The PDK used here is IHP SG13G2 with a modified .lib file: the timing, capacitance and power values were changed, while the .lef, .gds and wire RC files are unchanged. All results below are for the modified .lib, and differ from what the original PDK gives.

===== src/rtl/row_load_controller.sv =====
// row_load_controller: stages host pixel writes into a one-row buffer and
// commits the full row into one segment block RAM with a single-cycle write.
//
// Build option: define COMMIT_SYNC_EN to hold each commit in COMMIT_WAIT
// until the next frame_start pulse (tear-free updates). Undefined (default):
// commit immediately, frame_start ignored.
//
// Ports:
//   clk, gls_reset     clock, synchronous active-high reset
//   wbm_address        {seg, row, col}; bit 15 on a read also clears err
//   wbm_writedata      pixel data, low PIXEL_WIDTH bits used
//   wbm_readdata       status {err, busy, 6'b0, fill_count[7:0]}
//   wbm_strobe/cycle/write, wbm_ack   Wishbone slave handshake
//   frame_start        display frame boundary pulse
//   ram_waddr          row address to all segment RAMs (always cur_row)
//   ram_in             live staging buffer, pixel c at [c*PW +: PW]
//   w_en               one-hot segment RAM write enable
//   busy               high while a commit is pending or in progress
module row_load_controller #(
    parameter int PIXEL_WIDTH   = 12,
    parameter int COL_ADDR_BITS = 6,
    parameter int ROW_ADDR_BITS = 4,
    parameter int SEGMENT_COUNT = 2
) (
    input  logic                                      clk,
    input  logic                                      gls_reset,
    input  logic [15:0]                               wbm_address,
    input  logic [15:0]                               wbm_writedata,
    output logic [15:0]                               wbm_readdata,
    input  logic                                      wbm_strobe,
    input  logic                                      wbm_cycle,
    input  logic                                      wbm_write,
    output logic                                      wbm_ack,
    input  logic                                      frame_start,
    output logic [ROW_ADDR_BITS-1:0]                  ram_waddr,
    output logic [(2**COL_ADDR_BITS)*PIXEL_WIDTH-1:0] ram_in,
    output logic [SEGMENT_COUNT-1:0]                  w_en,
    output logic                                      busy
);

    localparam int ROW_ELEM = 2**COL_ADDR_BITS;
    localparam int SEG_BITS = (SEGMENT_COUNT > 1) ? $clog2(SEGMENT_COUNT) : 1;
    localparam int RC_BITS  = ROW_ADDR_BITS + COL_ADDR_BITS;
    localparam int SEGF_W   = 16 - RC_BITS;

    typedef enum logic [1:0] {
        S_FILL        = 2'd0,
`ifdef COMMIT_SYNC_EN
        S_COMMIT_WAIT = 2'd1,
`endif
        S_COMMIT      = 2'd2
    } state_e;

    state_e                   state_q, state_d;
    logic                     ack_q, ack_d;
    logic [15:0]              rdata_q, rdata_d;
    logic                     err_q, err_d;
    logic [7:0]               fill_q, fill_d;
    logic [SEG_BITS-1:0]      seg_q, seg_d;
    logic [ROW_ADDR_BITS-1:0] row_q, row_d;
    logic                     pend_q, pend_d;

    logic [PIXEL_WIDTH-1:0]   row_buf_q [ROW_ELEM];

    logic [COL_ADDR_BITS-1:0] a_col;
    logic [ROW_ADDR_BITS-1:0] a_row;
    logic [SEGF_W-1:0]        a_segf;
    logic [SEG_BITS-1:0]      a_seg;
    logic                     seg_ok;
    logic                     accept;
    logic                     wr_acc;
    logic                     rd_acc;
    logic                     buf_we;
    logic                     last_col;
    logic                     same_row;

    // Every address bit above {row, col} takes part in the segment range
    // check, so an out-of-range segment cannot alias onto a real one.
    assign a_col  = wbm_address[COL_ADDR_BITS-1:0];
    assign a_row  = wbm_address[RC_BITS-1:COL_ADDR_BITS];
    assign a_segf = wbm_address[15:RC_BITS];
    assign a_seg  = a_segf[SEG_BITS-1:0];
    assign seg_ok = a_segf < SEGF_W'(SEGMENT_COUNT);

    // No accept while ack is high, so a strobe held through the ack
    // cycle is not taken twice.
    assign accept   = wbm_cycle & wbm_strobe & ~ack_q & (state_q == S_FILL);
    assign wr_acc   = accept & wbm_write;
    assign rd_acc   = accept & ~wbm_write;
    assign buf_we   = wr_acc & seg_ok & ~gls_reset;
    assign last_col = (a_col == {COL_ADDR_BITS{1'b1}});
    assign same_row = ({a_seg, a_row} == {seg_q, row_q});

    assign busy         = (state_q != S_FILL);
    assign wbm_ack      = ack_q;
    assign wbm_readdata = rdata_q;
    assign ram_waddr    = row_q;

    // Gated by reset so a reset landing on the commit cycle drops the write.
    assign w_en = (state_q == S_COMMIT && !gls_reset)
                ? (SEGMENT_COUNT'(1) << seg_q)
                : '0;

    always_comb begin
        state_d = state_q;
        ack_d   = accept;
        rdata_d = rdata_q;
        err_d   = err_q;
        fill_d  = fill_q;
        seg_d   = seg_q;
        row_d   = row_q;
        pend_d  = pend_q;

        if (wr_acc) begin
            if (seg_ok) begin
                seg_d = a_seg;
                row_d = a_row;
                // A new target row restarts the count; old pixels stay.
                if (!same_row) begin
                    fill_d = 8'd1;
                end else if (fill_q < 8'(ROW_ELEM)) begin
                    fill_d = fill_q + 8'd1;
                end
                // Commit starts after the ack cycle: ack then w_en.
                if (last_col) begin
                    pend_d = 1'b1;
                end
            end else begin
                err_d = 1'b1;
            end
        end

        if (rd_acc) begin
            rdata_d = {err_q, busy, 6'b0, fill_q};
            if (wbm_address[15]) begin
                err_d = 1'b0;
            end
        end

        unique case (state_q)
            S_FILL: begin
                if (pend_q) begin
                    pend_d  = 1'b0;
`ifdef COMMIT_SYNC_EN
                    state_d = S_COMMIT_WAIT;
`else
                    state_d = S_COMMIT;
`endif
                end
            end
`ifdef COMMIT_SYNC_EN
            // Pulses seen before entry (e.g. on the last-column write)
            // do not count; only pulses while waiting release the commit.
            S_COMMIT_WAIT: begin
                if (frame_start) begin
                    state_d = S_COMMIT;
                end
            end
`endif
            S_COMMIT: begin
                state_d = S_FILL;
                fill_d  = 8'd0;
            end
            default: begin
                state_d = S_FILL;
            end
        endcase
    end

    always_ff @(posedge clk) begin
        if (gls_reset) begin
            state_q <= S_FILL;
            ack_q   <= 1'b0;
            rdata_q <= 16'h0000;
            err_q   <= 1'b0;
            fill_q  <= 8'd0;
            seg_q   <= '0;
            row_q   <= '0;
            pend_q  <= 1'b0;
        end else begin
            state_q <= state_d;
            ack_q   <= ack_d;
            rdata_q <= rdata_d;
            err_q   <= err_d;
            fill_q  <= fill_d;
            seg_q   <= seg_d;
            row_q   <= row_d;
            pend_q  <= pend_d;
        end
    end

    // Staging buffer is deliberately not reset.
    always_ff @(posedge clk) begin
        if (buf_we) begin
            row_buf_q[a_col] <= wbm_writedata[PIXEL_WIDTH-1:0];
        end
    end

    for (genvar c = 0; c < ROW_ELEM; c++) begin : g_pix
        assign ram_in[c*PIXEL_WIDTH +: PIXEL_WIDTH] = row_buf_q[c];
    end

    logic unused_wdata;
    assign unused_wdata = &{1'b0, wbm_writedata[15:PIXEL_WIDTH]};

`ifndef COMMIT_SYNC_EN
    logic unused_fs;
    assign unused_fs = frame_start;
`endif

endmodule


===== config.mk =====
export PLATFORM = ihp-sg13g2
export DESIGN_NAME = row_load_controller
export DESIGN_NICKNAME = d
export VERILOG_FILES = /design/src/rtl/row_load_controller.sv
export SDC_FILE = /design/constraint.sdc
export NUM_CORES = 1
export LEC_CHECK = 0
export BUFFER_PORTS_ARGS = -buffer_cell sg13g2_buf_2
export CAP_MARGIN = 40
export CORE_AREA = 25 25 467 470
export DETAILED_ROUTE_END_ITERATION = 10
export DIE_AREA = 0 0 492 495
export GPL_TIMING_DRIVEN = 0
export LIB_FILES = /design/modified/sg13g2_stdcell_typ_1p20V_25C.lib
export PLACE_DENSITY = 0.5
export SLEW_MARGIN = 20
export SYNTH_ARGS = -nofsm -noshare
export SYNTH_HDL_FRONTEND = slang
export SYNTH_SLANG_ARGS = --single-unit

===== constraint.sdc =====
create_clock -name clk -period 4.15 [get_ports clk]
set_clock_uncertainty 0.1 [all_clocks]
set_input_delay 0.2075 -clock clk [delete_from_list [all_inputs] [get_ports clk]]
set_output_delay 0.2075 -clock clk [all_outputs]
set_load 0.01 [all_outputs]

===== ihp-sg13g2_excerpts/config.mk =====
# Excerpt of ihp-sg13g2/config.mk
# A value set with ?= is a default, which the design's own settings replace.
export DONT_USE_CELLS += \
sg13g2_lgcp_1 \
sg13g2_sighold \
sg13g2_slgcp_1 \
sg13g2_dfrbp_2
export MIN_ROUTING_LAYER    ?= Metal2
export MAX_ROUTING_LAYER    ?= Metal5

===== ihp-sg13g2_excerpts/tech.lef =====
# Excerpt of ihp-sg13g2/lef/sg13g2_tech.lef
LAYER Metal1
  TYPE ROUTING ;
  DIRECTION HORIZONTAL ;
  PITCH 0.42 ;
  WIDTH 0.16 ;
END Metal1
LAYER Metal2
  TYPE ROUTING ;
  DIRECTION VERTICAL ;
  PITCH 0.48 ;
  WIDTH 0.20 ;
END Metal2
LAYER Metal3
  TYPE ROUTING ;
  DIRECTION HORIZONTAL ;
  PITCH 0.42 ;
  WIDTH 0.20 ;
END Metal3
LAYER Metal4
  TYPE ROUTING ;
  DIRECTION VERTICAL ;
  PITCH 0.48 ;
  WIDTH 0.20 ;
END Metal4
LAYER Metal5
  TYPE ROUTING ;
  DIRECTION HORIZONTAL ;
  PITCH 0.42 ;
  WIDTH 0.20 ;
END Metal5
# Excerpt of ihp-sg13g2/lef/sg13g2_stdcell.lef
SITE CoreSite
  CLASS CORE ;
  SIZE 0.48 BY 3.78 ;
END CoreSite

===== ihp-sg13g2_excerpts/setRC.tcl =====
# Excerpt of ihp-sg13g2/setRC.tcl
# Resistance in kohm and capacitance in pF, per um of wire. Final timing uses extracted values instead.
set_layer_rc -layer Metal2 -resistance 2.53519E-03 -capacitance 1.69121E-04
set_layer_rc -layer Metal3 -resistance 1.54329E-03 -capacitance 1.82832E-04
set_layer_rc -layer Metal4 -resistance 6.31424E-04 -capacitance 1.66454E-04
set_layer_rc -layer Metal5 -resistance 6.84051E-04 -capacitance 8.57431E-05
set_wire_rc -signal -resistance 2.07259E-03 -capacitance 1.73072E-04
set_wire_rc -clock -resistance 2.48603E-03 -capacitance 1.44812E-04

===== ihp-sg13g2_excerpts/modified/cells.lib =====
/* modified .lib (not the original values) */
/* Excerpt of the modified library that the flow read. Cells: for some kinds of gate, the type with
   the most instances after synthesis of the first run. It also covers part of the worst setup path
   after layout of the first run. Delay tables are given for some arcs of that path, cut to the rows
   and columns near its slews and loads. Of an arc's conditions, only those that set its delay on
   the path are kept. Further tables are examples, with their first few index points only. Other
   cells, attributes and tables are omitted. */
/* /design/modified/sg13g2_stdcell_typ_1p20V_25C.lib (modified) */
library (sg13g2_stdcell_typ_1p20V_25C) {
  delay_model : table_lookup;
  capacitive_load_unit (1,pf);
  leakage_power_unit : "1pW";
  time_unit : "1ns";
  voltage_unit : "1V";
  input_threshold_pct_fall : 50;
  input_threshold_pct_rise : 50;
  nom_voltage : 1.2;
  output_threshold_pct_fall : 50;
  output_threshold_pct_rise : 50;
  slew_lower_threshold_pct_fall : 20;
  slew_lower_threshold_pct_rise : 20;
  slew_upper_threshold_pct_fall : 80;
  slew_upper_threshold_pct_rise : 80;
  power_lut_template (POWER_7x7ds1) {
    variable_1 : input_transition_time;
    variable_2 : total_output_net_capacitance;
  }
  lu_table_template (TIMING_DELAY_7x7ds1) {
    variable_1 : input_net_transition;
    variable_2 : total_output_net_capacitance;
  }
  power_lut_template (passive_POWER_7x1ds1) {
    variable_1 : input_transition_time;
  }
  cell (sg13g2_a21oi_1) {
    area : 9.072;
    cell_leakage_power : 51.5147;
    pin (Y) {
      direction : "output";
      function : "!((A1*A2)+B1)";
      timing () {
        related_pin : "A1";
        timing_sense : negative_unate;
        timing_type : combinational;
        cell_rise (TIMING_DELAY_7x7ds1) {
          index_1 ("0.0186, 0.0966");
          index_2 ("0.001, 0.0234");
          values ( \
            "0.0445647, 0.169768", \
            "0.0690154, 0.200604" \
          );
        }
      }
    }
    pin (A1) {
      direction : "input";
      capacitance : 0.00277281;
      rise_capacitance : 0.00274705;
      fall_capacitance : 0.00279857;
    }
    pin (A2) {
      direction : "input";
      capacitance : 0.00280553;
      rise_capacitance : 0.00284815;
      fall_capacitance : 0.00276291;
    }
    pin (B1) {
      direction : "input";
      capacitance : 0.00264803;
      rise_capacitance : 0.0027129;
      fall_capacitance : 0.00258317;
    }
  }
  cell (sg13g2_and2_1) {
    area : 9.072;
    cell_leakage_power : 103.208;
    pin (X) {
      direction : "output";
      function : "(A*B)";
      timing () {
        related_pin : "A";
        timing_sense : positive_unate;
        timing_type : combinational;
        cell_rise (TIMING_DELAY_7x7ds1) {
          index_1 ("0.0186, 0.0966, 0.174");
          index_2 ("0.001, 0.0234");
          values ( \
            "0.0596677, 0.121574", \
            "0.0886385, 0.151421", \
            "0.10765, 0.171176" \
          );
        }
      }
    }
    pin (A) {
      direction : "input";
      capacitance : 0.00226288;
      rise_capacitance : 0.00226449;
      fall_capacitance : 0.00226126;
    }
    pin (B) {
      direction : "input";
      capacitance : 0.00225715;
      rise_capacitance : 0.00230465;
      fall_capacitance : 0.00220964;
    }
  }
  cell (sg13g2_buf_1) {
    area : 7.2576;
    cell_leakage_power : 72.8092;
    pin (X) {
      direction : "output";
      function : "A";
      internal_power () {
        related_pin : "A";
        rise_power (POWER_7x7ds1) {
          index_1 ("0.0186, 0.0966");
          index_2 ("0.001, 0.0234");
          values ( \
            "0.00817162, 0.00875792", \
            "0.00778356, 0.00826413" \
          );
        }
      }
    }
    pin (A) {
      direction : "input";
      capacitance : 0.00205968;
      rise_capacitance : 0.00208638;
      fall_capacitance : 0.00203299;
    }
  }
  cell (sg13g2_buf_16) {
    area : 45.36;
    pin (X) {
      direction : "output";
      function : "A";
      timing () {
        related_pin : "A";
        timing_sense : positive_unate;
        timing_type : combinational;
        cell_fall (TIMING_DELAY_7x7ds1) {
          index_1 ("0.3294, 0.6408");
          index_2 ("0.001, 0.3744, 0.624");
          values ( \
            "0.25169, 0.368834, 0.425162", \
            "0.328108, 0.459713, 0.516913" \
          );
        }
      }
    }
    pin (A) {
      direction : "input";
      capacitance : 0.0155154;
      rise_capacitance : 0.0157756;
      fall_capacitance : 0.0152552;
    }
  }
  cell (sg13g2_dfrbpq_1) {
    area : 48.9888;
    cell_leakage_power : 255.258;
    pin (Q) {
      direction : "output";
      function : "IQ";
      timing () {
        related_pin : "CLK";
        timing_sense : non_unate;
        timing_type : rising_edge;
        cell_rise (TIMING_DELAY_7x7ds1) {
          index_1 ("0.0186, 0.0966, 0.174");
          index_2 ("0.001, 0.0234");
          values ( \
            "0.139118, 0.197185", \
            "0.172556, 0.231135", \
            "0.195401, 0.253873" \
          );
        }
      }
    }
    pin (CLK) {
      direction : "input";
      capacitance : 0.0026035;
      rise_capacitance : 0.00279119;
      fall_capacitance : 0.00238453;
      internal_power () {
        rise_power (passive_POWER_7x1ds1) {
          index_1 ("0.0186, 0.0966");
          values ( \
            "0.0161283, 0.0155643" \
          );
        }
      }
    }
    pin (D) {
      direction : "input";
      capacitance : 0.00133444;
      rise_capacitance : 0.00132496;
      fall_capacitance : 0.00134394;
    }
    pin (RESET_B) {
      direction : "input";
      capacitance : 0.00478146;
      rise_capacitance : 0.00479079;
      fall_capacitance : 0.00477368;
    }
    ff (IQ,IQN) {
      clear : "RESET_B'";
      clocked_on : "CLK";
      next_state : "D";
    }
  }
  cell (sg13g2_dlygate4sd3_1) {
    area : 16.3296;
    pin (X) {
      direction : "output";
      function : "A";
      timing () {
        related_pin : "A";
        timing_sense : positive_unate;
        timing_type : combinational;
        cell_fall (TIMING_DELAY_7x7ds1) {
          index_1 ("0.0186, 0.0966, 0.174");
          index_2 ("0.001, 0.0234");
          values ( \
            "0.56352, 0.686172", \
            "0.631258, 0.753872", \
            "0.688002, 0.810715" \
          );
        }
      }
    }
    pin (A) {
      direction : "input";
      capacitance : 0.00136659;
      rise_capacitance : 0.00134968;
      fall_capacitance : 0.00138352;
    }
  }
  cell (sg13g2_inv_1) {
    area : 5.4432;
    cell_leakage_power : 35.2818;
    pin (Y) {
      direction : "output";
      function : "!(A)";
      timing () {
        related_pin : "A";
        timing_sense : negative_unate;
        timing_type : combinational;
        cell_rise (TIMING_DELAY_7x7ds1) {
          index_1 ("0.0186, 0.0966, 0.174");
          index_2 ("0.001, 0.0234, 0.039");
          values ( \
            "0.0287906, 0.118856, 0.179392", \
            "0.0557668, 0.178331, 0.241279", \
            "0.069243, 0.225442, 0.295732" \
          );
        }
      }
    }
    pin (A) {
      direction : "input";
      capacitance : 0.00318287;
      rise_capacitance : 0.00324031;
      fall_capacitance : 0.00312544;
    }
  }
  cell (sg13g2_mux2_1) {
    area : 18.144;
    cell_leakage_power : 189.681;
    pin (X) {
      direction : "output";
      function : "(!S*A0)+(S*A1)";
      timing () {
        related_pin : "S";
        timing_sense : negative_unate;
        timing_type : combinational;
        when : "(A0 * !A1)";
        cell_fall (TIMING_DELAY_7x7ds1) {
          index_1 ("0.174, 0.3294, 0.6408");
          index_2 ("0.001, 0.0234");
          values ( \
            "0.228054, 0.305801", \
            "0.264063, 0.34192", \
            "0.316732, 0.394618" \
          );
        }
      }
      internal_power () {
        related_pin : "S";
        rise_power (POWER_7x7ds1) {
          index_1 ("0.0186, 0.0966");
          index_2 ("0.001, 0.0234");
          values ( \
            "0.0148859, 0.0155101", \
            "0.0147361, 0.0153286" \
          );
        }
      }
    }
    pin (A0) {
      direction : "input";
      capacitance : 0.00291958;
      rise_capacitance : 0.00296416;
      fall_capacitance : 0.00287498;
    }
    pin (A1) {
      direction : "input";
      capacitance : 0.00302884;
      rise_capacitance : 0.00307325;
      fall_capacitance : 0.00298444;
    }
    pin (S) {
      direction : "input";
      capacitance : 0.00530283;
      rise_capacitance : 0.00535142;
      fall_capacitance : 0.00525423;
    }
  }
  cell (sg13g2_nand2_1) {
    area : 7.2576;
    cell_leakage_power : 59.3093;
    pin (Y) {
      direction : "output";
      function : "!(A*B)";
    }
    pin (A) {
      direction : "input";
      capacitance : 0.0026262;
      rise_capacitance : 0.00266415;
      fall_capacitance : 0.00258824;
    }
    pin (B) {
      direction : "input";
      capacitance : 0.00271009;
      rise_capacitance : 0.00281739;
      fall_capacitance : 0.00260278;
    }
  }
  cell (sg13g2_nand2_2) {
    area : 10.8864;
    pin (Y) {
      direction : "output";
      function : "!(A*B)";
      timing () {
        related_pin : "A";
        timing_sense : negative_unate;
        timing_type : combinational;
        cell_fall (TIMING_DELAY_7x7ds1) {
          index_1 ("0.3294, 0.6408");
          index_2 ("0.001, 0.0468");
          values ( \
            "0.0633585, 0.217806", \
            "0.082453, 0.287787" \
          );
        }
      }
    }
    pin (A) {
      direction : "input";
      capacitance : 0.00508837;
      rise_capacitance : 0.00517264;
      fall_capacitance : 0.00500412;
    }
    pin (B) {
      direction : "input";
      capacitance : 0.00519895;
      rise_capacitance : 0.0054166;
      fall_capacitance : 0.00498129;
    }
  }
  cell (sg13g2_nor3_2) {
    area : 16.3296;
    pin (Y) {
      direction : "output";
      function : "!(A+B+C)";
      timing () {
        related_pin : "A";
        timing_sense : negative_unate;
        timing_type : combinational;
        cell_rise (TIMING_DELAY_7x7ds1) {
          index_1 ("0.174, 0.3294, 0.6408");
          index_2 ("0.001, 0.0468");
          values ( \
            "0.12185, 0.359205", \
            "0.142672, 0.402711", \
            "0.165529, 0.475271" \
          );
        }
      }
    }
    pin (A) {
      direction : "input";
      capacitance : 0.00622047;
      rise_capacitance : 0.00614942;
      fall_capacitance : 0.00629151;
    }
    pin (B) {
      direction : "input";
      capacitance : 0.00621194;
      rise_capacitance : 0.00621016;
      fall_capacitance : 0.00621372;
    }
    pin (C) {
      direction : "input";
      capacitance : 0.0060176;
      rise_capacitance : 0.0062026;
      fall_capacitance : 0.00583258;
    }
  }
  cell (sg13g2_nor4_2) {
    area : 21.7728;
    cell_leakage_power : 153.642;
    pin (Y) {
      direction : "output";
      function : "!(A+B+C+D)";
    }
    pin (A) {
      direction : "input";
      capacitance : 0.00621959;
      rise_capacitance : 0.00614774;
      fall_capacitance : 0.00629143;
    }
    pin (B) {
      direction : "input";
      capacitance : 0.00617453;
      rise_capacitance : 0.00615579;
      fall_capacitance : 0.00619326;
    }
    pin (C) {
      direction : "input";
      capacitance : 0.00612582;
      rise_capacitance : 0.00615616;
      fall_capacitance : 0.00609549;
    }
    pin (D) {
      direction : "input";
      capacitance : 0.00597669;
      rise_capacitance : 0.00617617;
      fall_capacitance : 0.0057772;
    }
  }
  cell (sg13g2_o21ai_1) {
    area : 9.072;
    cell_leakage_power : 69.652;
    pin (Y) {
      direction : "output";
      function : "!((A1+A2)*B1)";
      timing () {
        related_pin : "A1";
        timing_sense : negative_unate;
        timing_type : combinational;
        cell_rise (TIMING_DELAY_7x7ds1) {
          index_1 ("0.0186, 0.0966");
          index_2 ("0.001, 0.0234");
          values ( \
            "0.102936, 0.344386", \
            "0.146836, 0.394289" \
          );
        }
      }
    }
    pin (A1) {
      direction : "input";
      capacitance : 0.00313554;
      rise_capacitance : 0.00322169;
      fall_capacitance : 0.0030494;
    }
    pin (A2) {
      direction : "input";
      capacitance : 0.00310676;
      rise_capacitance : 0.00328061;
      fall_capacitance : 0.0029329;
    }
    pin (B1) {
      direction : "input";
      capacitance : 0.00298496;
      rise_capacitance : 0.00306865;
      fall_capacitance : 0.00290127;
    }
  }
  cell (sg13g2_or2_1) {
    area : 9.072;
    pin (X) {
      direction : "output";
      function : "(A+B)";
      timing () {
        related_pin : "B";
        timing_sense : positive_unate;
        timing_type : combinational;
        cell_fall (TIMING_DELAY_7x7ds1) {
          index_1 ("0.0186, 0.0966");
          index_2 ("0.001, 0.0234");
          values ( \
            "0.108381, 0.190002", \
            "0.148651, 0.231362" \
          );
        }
      }
    }
    pin (A) {
      direction : "input";
      capacitance : 0.00234531;
      rise_capacitance : 0.00233634;
      fall_capacitance : 0.00235428;
    }
    pin (B) {
      direction : "input";
      capacitance : 0.00218226;
      rise_capacitance : 0.00223151;
      fall_capacitance : 0.00213301;
    }
  }
  cell (sg13g2_or4_1) {
    area : 14.5152;
    cell_leakage_power : 75.7065;
    pin (X) {
      direction : "output";
      function : "(A+B+C+D)";
    }
    pin (A) {
      direction : "input";
      capacitance : 0.00245846;
      rise_capacitance : 0.00247097;
      fall_capacitance : 0.00244595;
    }
    pin (B) {
      direction : "input";
      capacitance : 0.00237229;
      rise_capacitance : 0.00240564;
      fall_capacitance : 0.00233896;
    }
    pin (C) {
      direction : "input";
      capacitance : 0.00234117;
      rise_capacitance : 0.0023896;
      fall_capacitance : 0.00229275;
    }
    pin (D) {
      direction : "input";
      capacitance : 0.00226318;
      rise_capacitance : 0.00236224;
      fall_capacitance : 0.00216411;
    }
  }
  cell (sg13g2_tiehi) {
    area : 7.2576;
    cell_leakage_power : 41.2269;
    pin (L_HI) {
      direction : "output";
      function : "1";
    }
  }
  cell (sg13g2_xor2_1) {
    area : 14.5152;
    cell_leakage_power : 88.7122;
    pin (X) {
      direction : "output";
      function : "(A^B)";
      timing () {
        related_pin : "A";
        timing_sense : non_unate;
        timing_type : combinational;
        cell_rise (TIMING_DELAY_7x7ds1) {
          index_1 ("0.0186, 0.0966, 0.174");
          index_2 ("0.001, 0.0234, 0.039");
          values ( \
            "0.0499173, 0.162067, 0.238878", \
            "0.0742387, 0.190202, 0.267263", \
            "0.0891225, 0.213886, 0.291592" \
          );
        }
      }
    }
    pin (A) {
      direction : "input";
      capacitance : 0.00505584;
      rise_capacitance : 0.00511601;
      fall_capacitance : 0.00499565;
    }
    pin (B) {
      direction : "input";
      capacitance : 0.00451934;
      rise_capacitance : 0.00459076;
      fall_capacitance : 0.00444792;
    }
  }
}

The following results are with the modified .lib, not the original.
# [Cells and area after synthesis of the first run, for the excerpt's cell types]
[synth_cell_usage] lib_cell="dfrbpq_1" n=795 total_area_um2=38946.1
[synth_cell_usage] lib_cell="mux2_1" n=769 total_area_um2=13952.7
[synth_cell_usage] lib_cell="buf_1" n=114 total_area_um2=827.4
[synth_cell_usage] lib_cell="nand2_1" n=26 total_area_um2=188.7
[synth_cell_usage] lib_cell="a21oi_1" n=21 total_area_um2=190.5
[synth_cell_usage] lib_cell="nor4_2" n=20 total_area_um2=435.5
[synth_cell_usage] lib_cell="o21ai_1" n=14 total_area_um2=127.0
[synth_cell_usage] lib_cell="and2_1" n=11 total_area_um2=99.8
[synth_cell_usage] lib_cell="nor3_2" n=8 total_area_um2=130.6
[synth_cell_usage] lib_cell="nand2_2" n=7 total_area_um2=76.2
[synth_cell_usage] lib_cell="inv_1" n=7 total_area_um2=38.1
[synth_cell_usage] lib_cell="buf_16" n=5 total_area_um2=226.8
[synth_cell_usage] lib_cell="or4_1" n=4 total_area_um2=58.1
[synth_cell_usage] lib_cell="or2_1" n=4 total_area_um2=36.3
[synth_cell_usage] lib_cell="xor2_1" n=1 total_area_um2=14.5
[synth_cell_usage] lib_cell="tiehi" n=1 total_area_um2=7.3
[synth_cell_usage] lib_cell="other types (14)" n=200 total_area_um2=2799.5
[synth_cell_usage] lib_cell="all cells" n=2007 total_area_um2=58155.0

# [Slew, load and delay along the final worst setup path of the first run]
# Extracted parasitics: loads include the wires, and delays are computed at the effective capacitance, not at the whole load.
[layout_launch] path_kind="in2reg" input_arrival_ns=0.2075
[layout_arcs] lib_cell="dlygate4sd3_1" pins="A->X" edges="fall->fall" input_wire_delay_ns=0.0000 input_transition_ns=0.0001 fanout=1 load_pF=0.0030 arc_delay_ns=0.5584
[layout_arcs] lib_cell="buf_2" pins="A->X" edges="fall->fall" input_wire_delay_ns=0.0000 input_transition_ns=0.0580 fanout=2 load_pF=0.0106 arc_delay_ns=0.1452
[layout_arcs] lib_cell="or2_1" pins="B->X" edges="fall->fall" input_wire_delay_ns=0.0000 input_transition_ns=0.0468 fanout=2 load_pF=0.0094 arc_delay_ns=0.1537
[layout_arcs] lib_cell="nor4_2" pins="D->Y" edges="fall->rise" input_wire_delay_ns=0.0001 input_transition_ns=0.0573 fanout=4 load_pF=0.0368 arc_delay_ns=0.3230
[layout_arcs] lib_cell="nand2_2" pins="A->Y" edges="rise->fall" input_wire_delay_ns=0.0016 input_transition_ns=0.3930 fanout=2 load_pF=0.0211 arc_delay_ns=0.1396
[layout_arcs] lib_cell="buf_8" pins="A->X" edges="fall->fall" input_wire_delay_ns=0.0003 input_transition_ns=0.1096 fanout=3 load_pF=0.0387 arc_delay_ns=0.1847
[layout_arcs] lib_cell="buf_1" pins="A->X" edges="fall->fall" input_wire_delay_ns=0.0005 input_transition_ns=0.0502 fanout=8 load_pF=0.0720 arc_delay_ns=0.3602
[layout_arcs] lib_cell="buf_16" pins="A->X" edges="fall->fall" input_wire_delay_ns=0.0003 input_transition_ns=0.3548 fanout=3 load_pF=0.0296 arc_delay_ns=0.2670
[layout_arcs] lib_cell="buf_1" pins="A->X" edges="fall->fall" input_wire_delay_ns=0.0004 input_transition_ns=0.0572 fanout=8 load_pF=0.0793 arc_delay_ns=0.3907
[layout_arcs] lib_cell="nor3_2" pins="A->Y" edges="fall->rise" input_wire_delay_ns=0.0004 input_transition_ns=0.3892 fanout=3 load_pF=0.0323 arc_delay_ns=0.3307
[layout_arcs] lib_cell="buf_8" pins="A->X" edges="rise->rise" input_wire_delay_ns=0.0014 input_transition_ns=0.2833 fanout=3 load_pF=0.0396 arc_delay_ns=0.2504
[layout_arcs] lib_cell="buf_1" pins="A->X" edges="rise->rise" input_wire_delay_ns=0.0006 input_transition_ns=0.0681 fanout=8 load_pF=0.0796 arc_delay_ns=0.4596
[layout_arcs] lib_cell="mux2_1" pins="S->X" edges="rise->fall" input_wire_delay_ns=0.0006 input_transition_ns=0.5134 fanout=1 load_pF=0.0047 arc_delay_ns=0.3081
[layout_path_end] arrival_time_ns=4.0850 required_ns=4.5425 setup_slack_ns=0.4574

The following results are with the modified .lib, not the original.
==> results of run 1 <==
[logic make-up after synthesis]
family / share of synthesized area (%)
AOI/OAI and AO/OA: 0.621
xor gates and xnor gates: 0.0250
buffers and inverters: 5.09
DFF: 67.0
muxes: 24.0
other: 0.0250
and+or+nand+nor: 3.28
[metal layers]
metal   track usage [%]  routed length [microns]  vias up
Metal1                -                        -    10643
Metal2             21.7                    93000     9533
Metal3             16.5                    86900      163
Metal4                0                     2340        6
Metal5           0.0207                      415        -
[how the worst max path moves through the flow]
stage                                              to                    start
after floorplan           row_buf_q[22][10]$_DFFE_PP_          wbm_address[12]
after global routing               seg_q$_SDFFE_PP0P_  state_q[1]$_SDFFE_PP0P_
after detailed placement   row_buf_q[55][7]$_DFFE_PP_          wbm_address[15]
after CTS                          seg_q$_SDFFE_PP0P_  state_q[1]$_SDFFE_PP0P_
after global placement      row_buf_q[0][9]$_DFFE_PP_          wbm_address[15]
final                      row_buf_q[55][1]$_DFFE_PP_          wbm_address[15]
[layout by cell type, fill, tap and decap left out, drive strengths merged, types with 14 or more instances in the layout]
cell,synthesis,final
a21oi,21,21
buf,224,1324
dfrbpq,795,795
dlygate4sd3,0,18
mux2,769,769
nand2,33,33
nand2b,19,19
nand4,16,16
nor2,28,28
nor4,20,20
o21ai,14,14
tiehi,1,795
[flip-flops by register name, summed over array words and instances, names as in the netlist]
signal and cells:
err_q 1, row_buf_q 768, seg_q 1, ram_waddr 4, pend_q 1, wbm_readdata 10, fill_q 8, wbm_ack 1
state_q 1
[where the power goes]
group / switching (mW) / internal (mW) / total, mW
logic: 0.266 / 0.0966 / 0.363
registers: 0.00340 / 15.1 / 15.1
clock network: 2.30 / 6.41 / 8.72
total: 2.57 / 21.6 / 24.2
[cell type report]
type	instances	area [sq um]	area share, %
Sequential cell	795	38900	49.5
Clock buffer	129	5850	7.43
Clock inverter	1	10.9	0.0138
Inverter	7	38.1	0.0484
Multi-Input combinational cell	979	16200	20.6
Buffer	224	2920	3.71
Tie cell	801	5810	7.39
Timing Repair Buffer	989	8890	11.3
[critical path, stage by stage]
cell and delay, ps:
dlygate4sd3_1 560, buf_2 150, or2_1 150, nor4_2 320, nand2_2 140, buf_8 180, buf_1 360, buf_16 270
buf_1 390, nor3_2 330, buf_8 250, buf_1 460, mux2_1 310
[Yosys cell counts, drive strengths merged]
| cell | count | area, sq um |
|---|---|---|
| nor3 | 11 | 158 |
| nor2b | 13 | 140 |
| tielo | 1 | 7.26 |
| or4 | 4 | 58.1 |
| nand2b | 19 | 172 |
| dfrbpq | 795 | 38900 |
| or2 | 4 | 36.3 |
| and4 | 2 | 29.0 |
| o21ai | 14 | 127 |
| tiehi | 1 | 7.26 |
| nand2 | 33 | 265 |
| xor2 | 1 | 14.5 |
| a22oi | 4 | 43.4 |
| buf | 224 | 2920 |
| nor4 | 20 | 435 |
| nand3 | 9 | 81.6 |
| nor2 | 28 | 258 |
| a21oi | 21 | 191 |
| and2 | 11 | 99.8 |
| inv | 7 | 38.1 |
| nand4 | 16 | 174 |
| mux2 | 769 | 14000 |
==> flow_summary.yaml, run 1 <==
global_routing:
  gr-usage-all-layers_pct: 9.44
  grt_max_degree: 17
  antenna_found_initial: 9
  grt_pass1_wl_microns: 237000
  grt_pass1_vias: 22240
  grt_overflow: 0
synth:
  synthCells: 2007
  ys_ff_latch: 795
  synthesis.area_sq_um: 58200
  ys_seq_area_share_pct: 67.0
  synth.avg_cell_area_sq_um: 29.0
  yosysWarningCount: 1
  synth_cell_type_count: 30
placed_design:
  pre_cts_ws_ps: 341
  dp_hpwl_microns: 152000
  placed_cells: 3776
  post_dp_cell_area_sq_um: 72500
  port_buffers: 799
  place_congestion: 0.589
power:
  power.leakage_nw: 5460
  peakVddDrop_v: 0.0162
  power.total_mw: 24.2
  powerDensity_nw_per_um2: 307
layout:
  fin_area_sq_um: 78700
  area_growth_pct: 35.3
  drive_gt1_share_pct: 28.1
  fin_util_pct: 40.3
  n_antenna_cell: 0
  fin_cells: 3925
  nNetsFinal: 3952
  fillers: 11643
floorplanning:
  start_util_pct: 29.8
  die_h_microns: 495
  nWellTaps: 0
  die_area_sq_um: 244000
  ios: 830
  fp.dieW_microns: 492
  rows: 117
  core_area_sq_um: 195000
job:
  drv_cap: 0
worst_setup_path:
  r2r_cells: 14
  worstReg2RegStart: "state_q[1]$_SDFFE_PP0P_"
  criticalPathCategory: "input pin to register"
  crit_path_start_kind: "input pin"
  endpoint_kind: "register"
  required_ps: 4540
  cp.arrival_ps: 4090
  r2r_end: "seg_q$_SDFFE_PP0P_"
  worstPathMaxFanout: 8
  r2r_setup_slack_ps: 480
detailed_routing:
  drt-initial-drc-count: 849
  wl_per_cell_microns: 46.5
  num_vias: 20345
  dr.pass1.iters: 4
  drt-vias-per-instance: 5.18
  wl_microns: 183000
  drc_errors: 0
  ant_nets: 0
sta:
  slew_viol_final: 0
  setup_tns_ps: 0
  max_freq_mhz: 271
  worst_pin_slew_ps: 876
  drv_fanout: 1
  post-route-period-util_pct: 89.0
  rsz0062_at_grt: "no"
  setup_viol: 0
  whs_ps: 72.1
  final.setup.worst_slack_ps: 457
  finalHoldViolCount: 0
  slew_headroom_pct: 65.1
  period_needed_ps: 3690
cts:
  numCtsBuffers: 117
  postCtsSetupRepairBufs: 0
  clk_pin_slew_ps: 40
  clkSinkCount: 795
  htree_levels: 4
  clock_latency_ps: 600
  cts_tree: "built"
  cts-resized-gates: 0
  hold_buffers: 18
  cts_root_buf: "buf_16"
  cts_buffer_depth: 3
status:
  violations: "max-fanout violations"
  outcome: "finished with violations"
hold_path:
  worstHoldEndpoint: "row_buf_q[60][9]$_DFFE_PP_"
  min_from: "wbm_writedata[9]"
  hold_path.class: "input pin to register"
  worstHoldPathCells: 2
(Power assumes the default switching activity.)
==> run 2: changes to the inputs <==
==> constraint.sdc (replaced) <==
create_clock -name clk -period 4.15 [get_ports clk]
set_clock_uncertainty 0.1 [all_clocks]
set_input_delay 0.83 -clock clk [delete_from_list [all_inputs] [get_ports clk]]
set_output_delay 0.83 -clock clk [all_outputs]
set_load 0.01 [all_outputs]
The following results are with the modified .lib, not the original.
==> run 2 against run 1 <==
The flow still finishes with violations (max-fanout violations). Via count is 0.10% lower. Flip-flop and latch count did not move. Combinational power is 4% lower. Non-clock buffer count decreased by 18. Global-route usage is essentially flat. Sequential share of layout area grew 0.19 points. Critical endpoint unchanged.
==> flow_summary.yaml, run 2 (synthesized netlist as in run 1, its figures left out) <==
power:
  pwr-share-comb_pct: 1.4
  peakVddDrop_v: 0.0161
  powerDensity_nw_per_um2: 308
  seq_power_share_pct: 62.5
  power.total_mw: 24.2
  p_switching_mw: 2.57
  p_clk_share_pct: 36.1
  p_int_mw: 21.6
  power.leakage_nw: 5470
  p_sw_share_pct: 10.6
status:
  outcome: "finished with violations"
  violations: "max-fanout violations"
worst_setup_path:
  cp.arrival_ps: 4140
  required_ps: 4540
  worst_path_largest_cell_delay_ps: 470
  r2r_setup_slack_ps: 510
  cp_common_cell: "buf_1"
  endpoint_kind: "register"
  critPathCapture: "row_buf_q[55][1]$_DFFE_PP_"
  path_cells: "buf_2 > or2_1 > nor4_2 > nand2_2 > buf_8 > buf_1 > buf_16 > buf_1 > nor3_2 > buf_8 > buf_1 > mux2_1"
  crit_slowest_cell: "buf_1"
  r2r_cells: 13
  worstPathMaxFanout: 8
  crit_path_start_kind: "input pin"
  worstReg2RegStart: "state_q[1]$_SDFFE_PP0P_"
  r2r_end: "row_buf_q[55][1]$_DFFE_PP_"
  crit_start: "wbm_address[15]"
  criticalPathCategory: "input pin to register"
global_routing:
  antenna_found_initial: 10
  gr-usage-all-layers_pct: 9.43
  grt_pass1_wl_microns: 236000
  grt_pass1_vias: 22173
  grt_max_degree: 17
  grt_overflow: 0
detailed_routing:
  num_vias: 20324
  drc_errors: 0
  routed.top_layer: "Metal5"
  metal4_length_microns: 1920
  ant_nets: 0
  drt-vias-per-instance: 5.20
  dr.pass1.iters: 4
  wl_metal2_microns: 93200
  wl_microns: 183000
  drt-initial-drc-count: 830
  dr_wl_metal3_microns: 87300
  wl_per_cell_microns: 46.7
floorplanning:
  core_area_sq_um: 195000
  die_h_microns: 495
  die_area_sq_um: 244000
  start_util_pct: 29.8
  fp.dieW_microns: 492
  ios: 830
  nWellTaps: 0
  rows: 117
layout:
  layout.cells.most_common_list: "buf_2 (816), dfrbpq_1 (795), tiehi (795), mux2_1 (769), buf_1 (280)"
  fillers: 11667
  largest-register: "row_buf_q"
  drive_gt1_share_pct: 28.2
  nNetsFinal: 3934
  layout_commonest_cell: "buf_2"
  n_antenna_cell: 0
  largest_reg_flops: 768
  fin_cells: 3907
  area_growth_pct: 34.8
cts:
  cts_buffer_depth: 3
  htree_levels: 4
  cts-resized-gates: 0
  clk_pin_slew_ps: 40
  clock_latency_ps: 600
  numCtsBuffers: 117
  cts_tree: "built"
  postCtsSetupRepairBufs: 0
  clkSinkCount: 795
  hold_buffers: 0
  cts_root_buf: "buf_16"
sta:
  max_freq_mhz: 267
  rsz0062_at_grt: "no"
  slew_viol_final: 0
  post-route-period-util_pct: 90.2
  finalHoldViolCount: 0
  slew_headroom_pct: 66.6
  setup_viol: 0
  period_needed_ps: 3740
  worst_pin_slew_ps: 837
  whs_ps: 158
  drv_fanout: 1
placed_design:
  place_congestion: 0.589
  placed_cells: 3776
  port_buffers: 799
  dp_hpwl_microns: 152000
job:
  drv_cap: 0
hold_path:
  worstHoldPathCells: 1
  hold_path.class: "register to register"
  min_from: "pend_q$_SDFF_PP0_"
## run 2: area by class of cell
type / instances / area (sq um) / area share [%]
Clock buffer: 129 / 5850 / 7.46
Buffer: 224 / 2920 / 3.73
Tie cell: 801 / 5810 / 7.41
Inverter: 7 / 38.1 / 0.0486
Timing Repair Buffer: 971 / 8590 / 11.0
Sequential cell: 795 / 38900 / 49.7
Multi-Input combinational cell: 979 / 16200 / 20.7
Clock inverter: 1 / 10.9 / 0.0139
## run 2: stage by stage
step           worst slack [ps]  utilization (%)  cell area [sq um]  setup TNS [ps]
4_1_cts                     448             40.2              78400               0
3_5_place_dp               -282             37.2              72500           -9210
5_1_grt                     232             40.2              78400               0
2_1_floorplan              1690                -              64000               0
3_3_place_gp                936             36.5              71200               0
6_report                    409             40.2              78400               0
## run 2: worst max-delay path: cells and delay by family
kind	cells	cell delay (ps)
buffers and inverters	7	2040
muxes	1	310
and+or+nand+nor	4	950
## run 2: worst min-delay path by stage
| stage | end | slack (ps) |
|---|---|---|
| finish | state_q[1]$_SDFFE_PP0P_ | 160 |
| global route | state_q[1]$_SDFFE_PP0P_ | 180 |
| CTS | state_q[1]$_SDFFE_PP0P_ | 160 |
| detailed placement | state_q[1]$_SDFFE_PP0P_ | 150 |
| global placement | state_q[1]$_SDFFE_PP0P_ | 140 |
| floorplan | state_q[1]$_SDFFE_PP0P_ | 130 |
## run 2: power by group through the flow
stage / registers [mW] / clock network, mW / logic (mW)
floorplan: 15.3 / 0 / 0.175
global route: 15.1 / 9.07 / 0.404
CTS: 15.1 / 8.80 / 0.356
global placement: 15.3 / 0 / 0.301
detailed placement: 15.3 / 0 / 0.355
finish: 15.1 / 8.72 / 0.349
## run 2: per-layer routing
metal | GRT usage (%) | vias up
Metal4 | 0 | 4
Metal3 | 16.5 | 154
Metal1 | - | 10601
Metal5 | 0.0207 | -
Metal2 | 21.7 | 9565
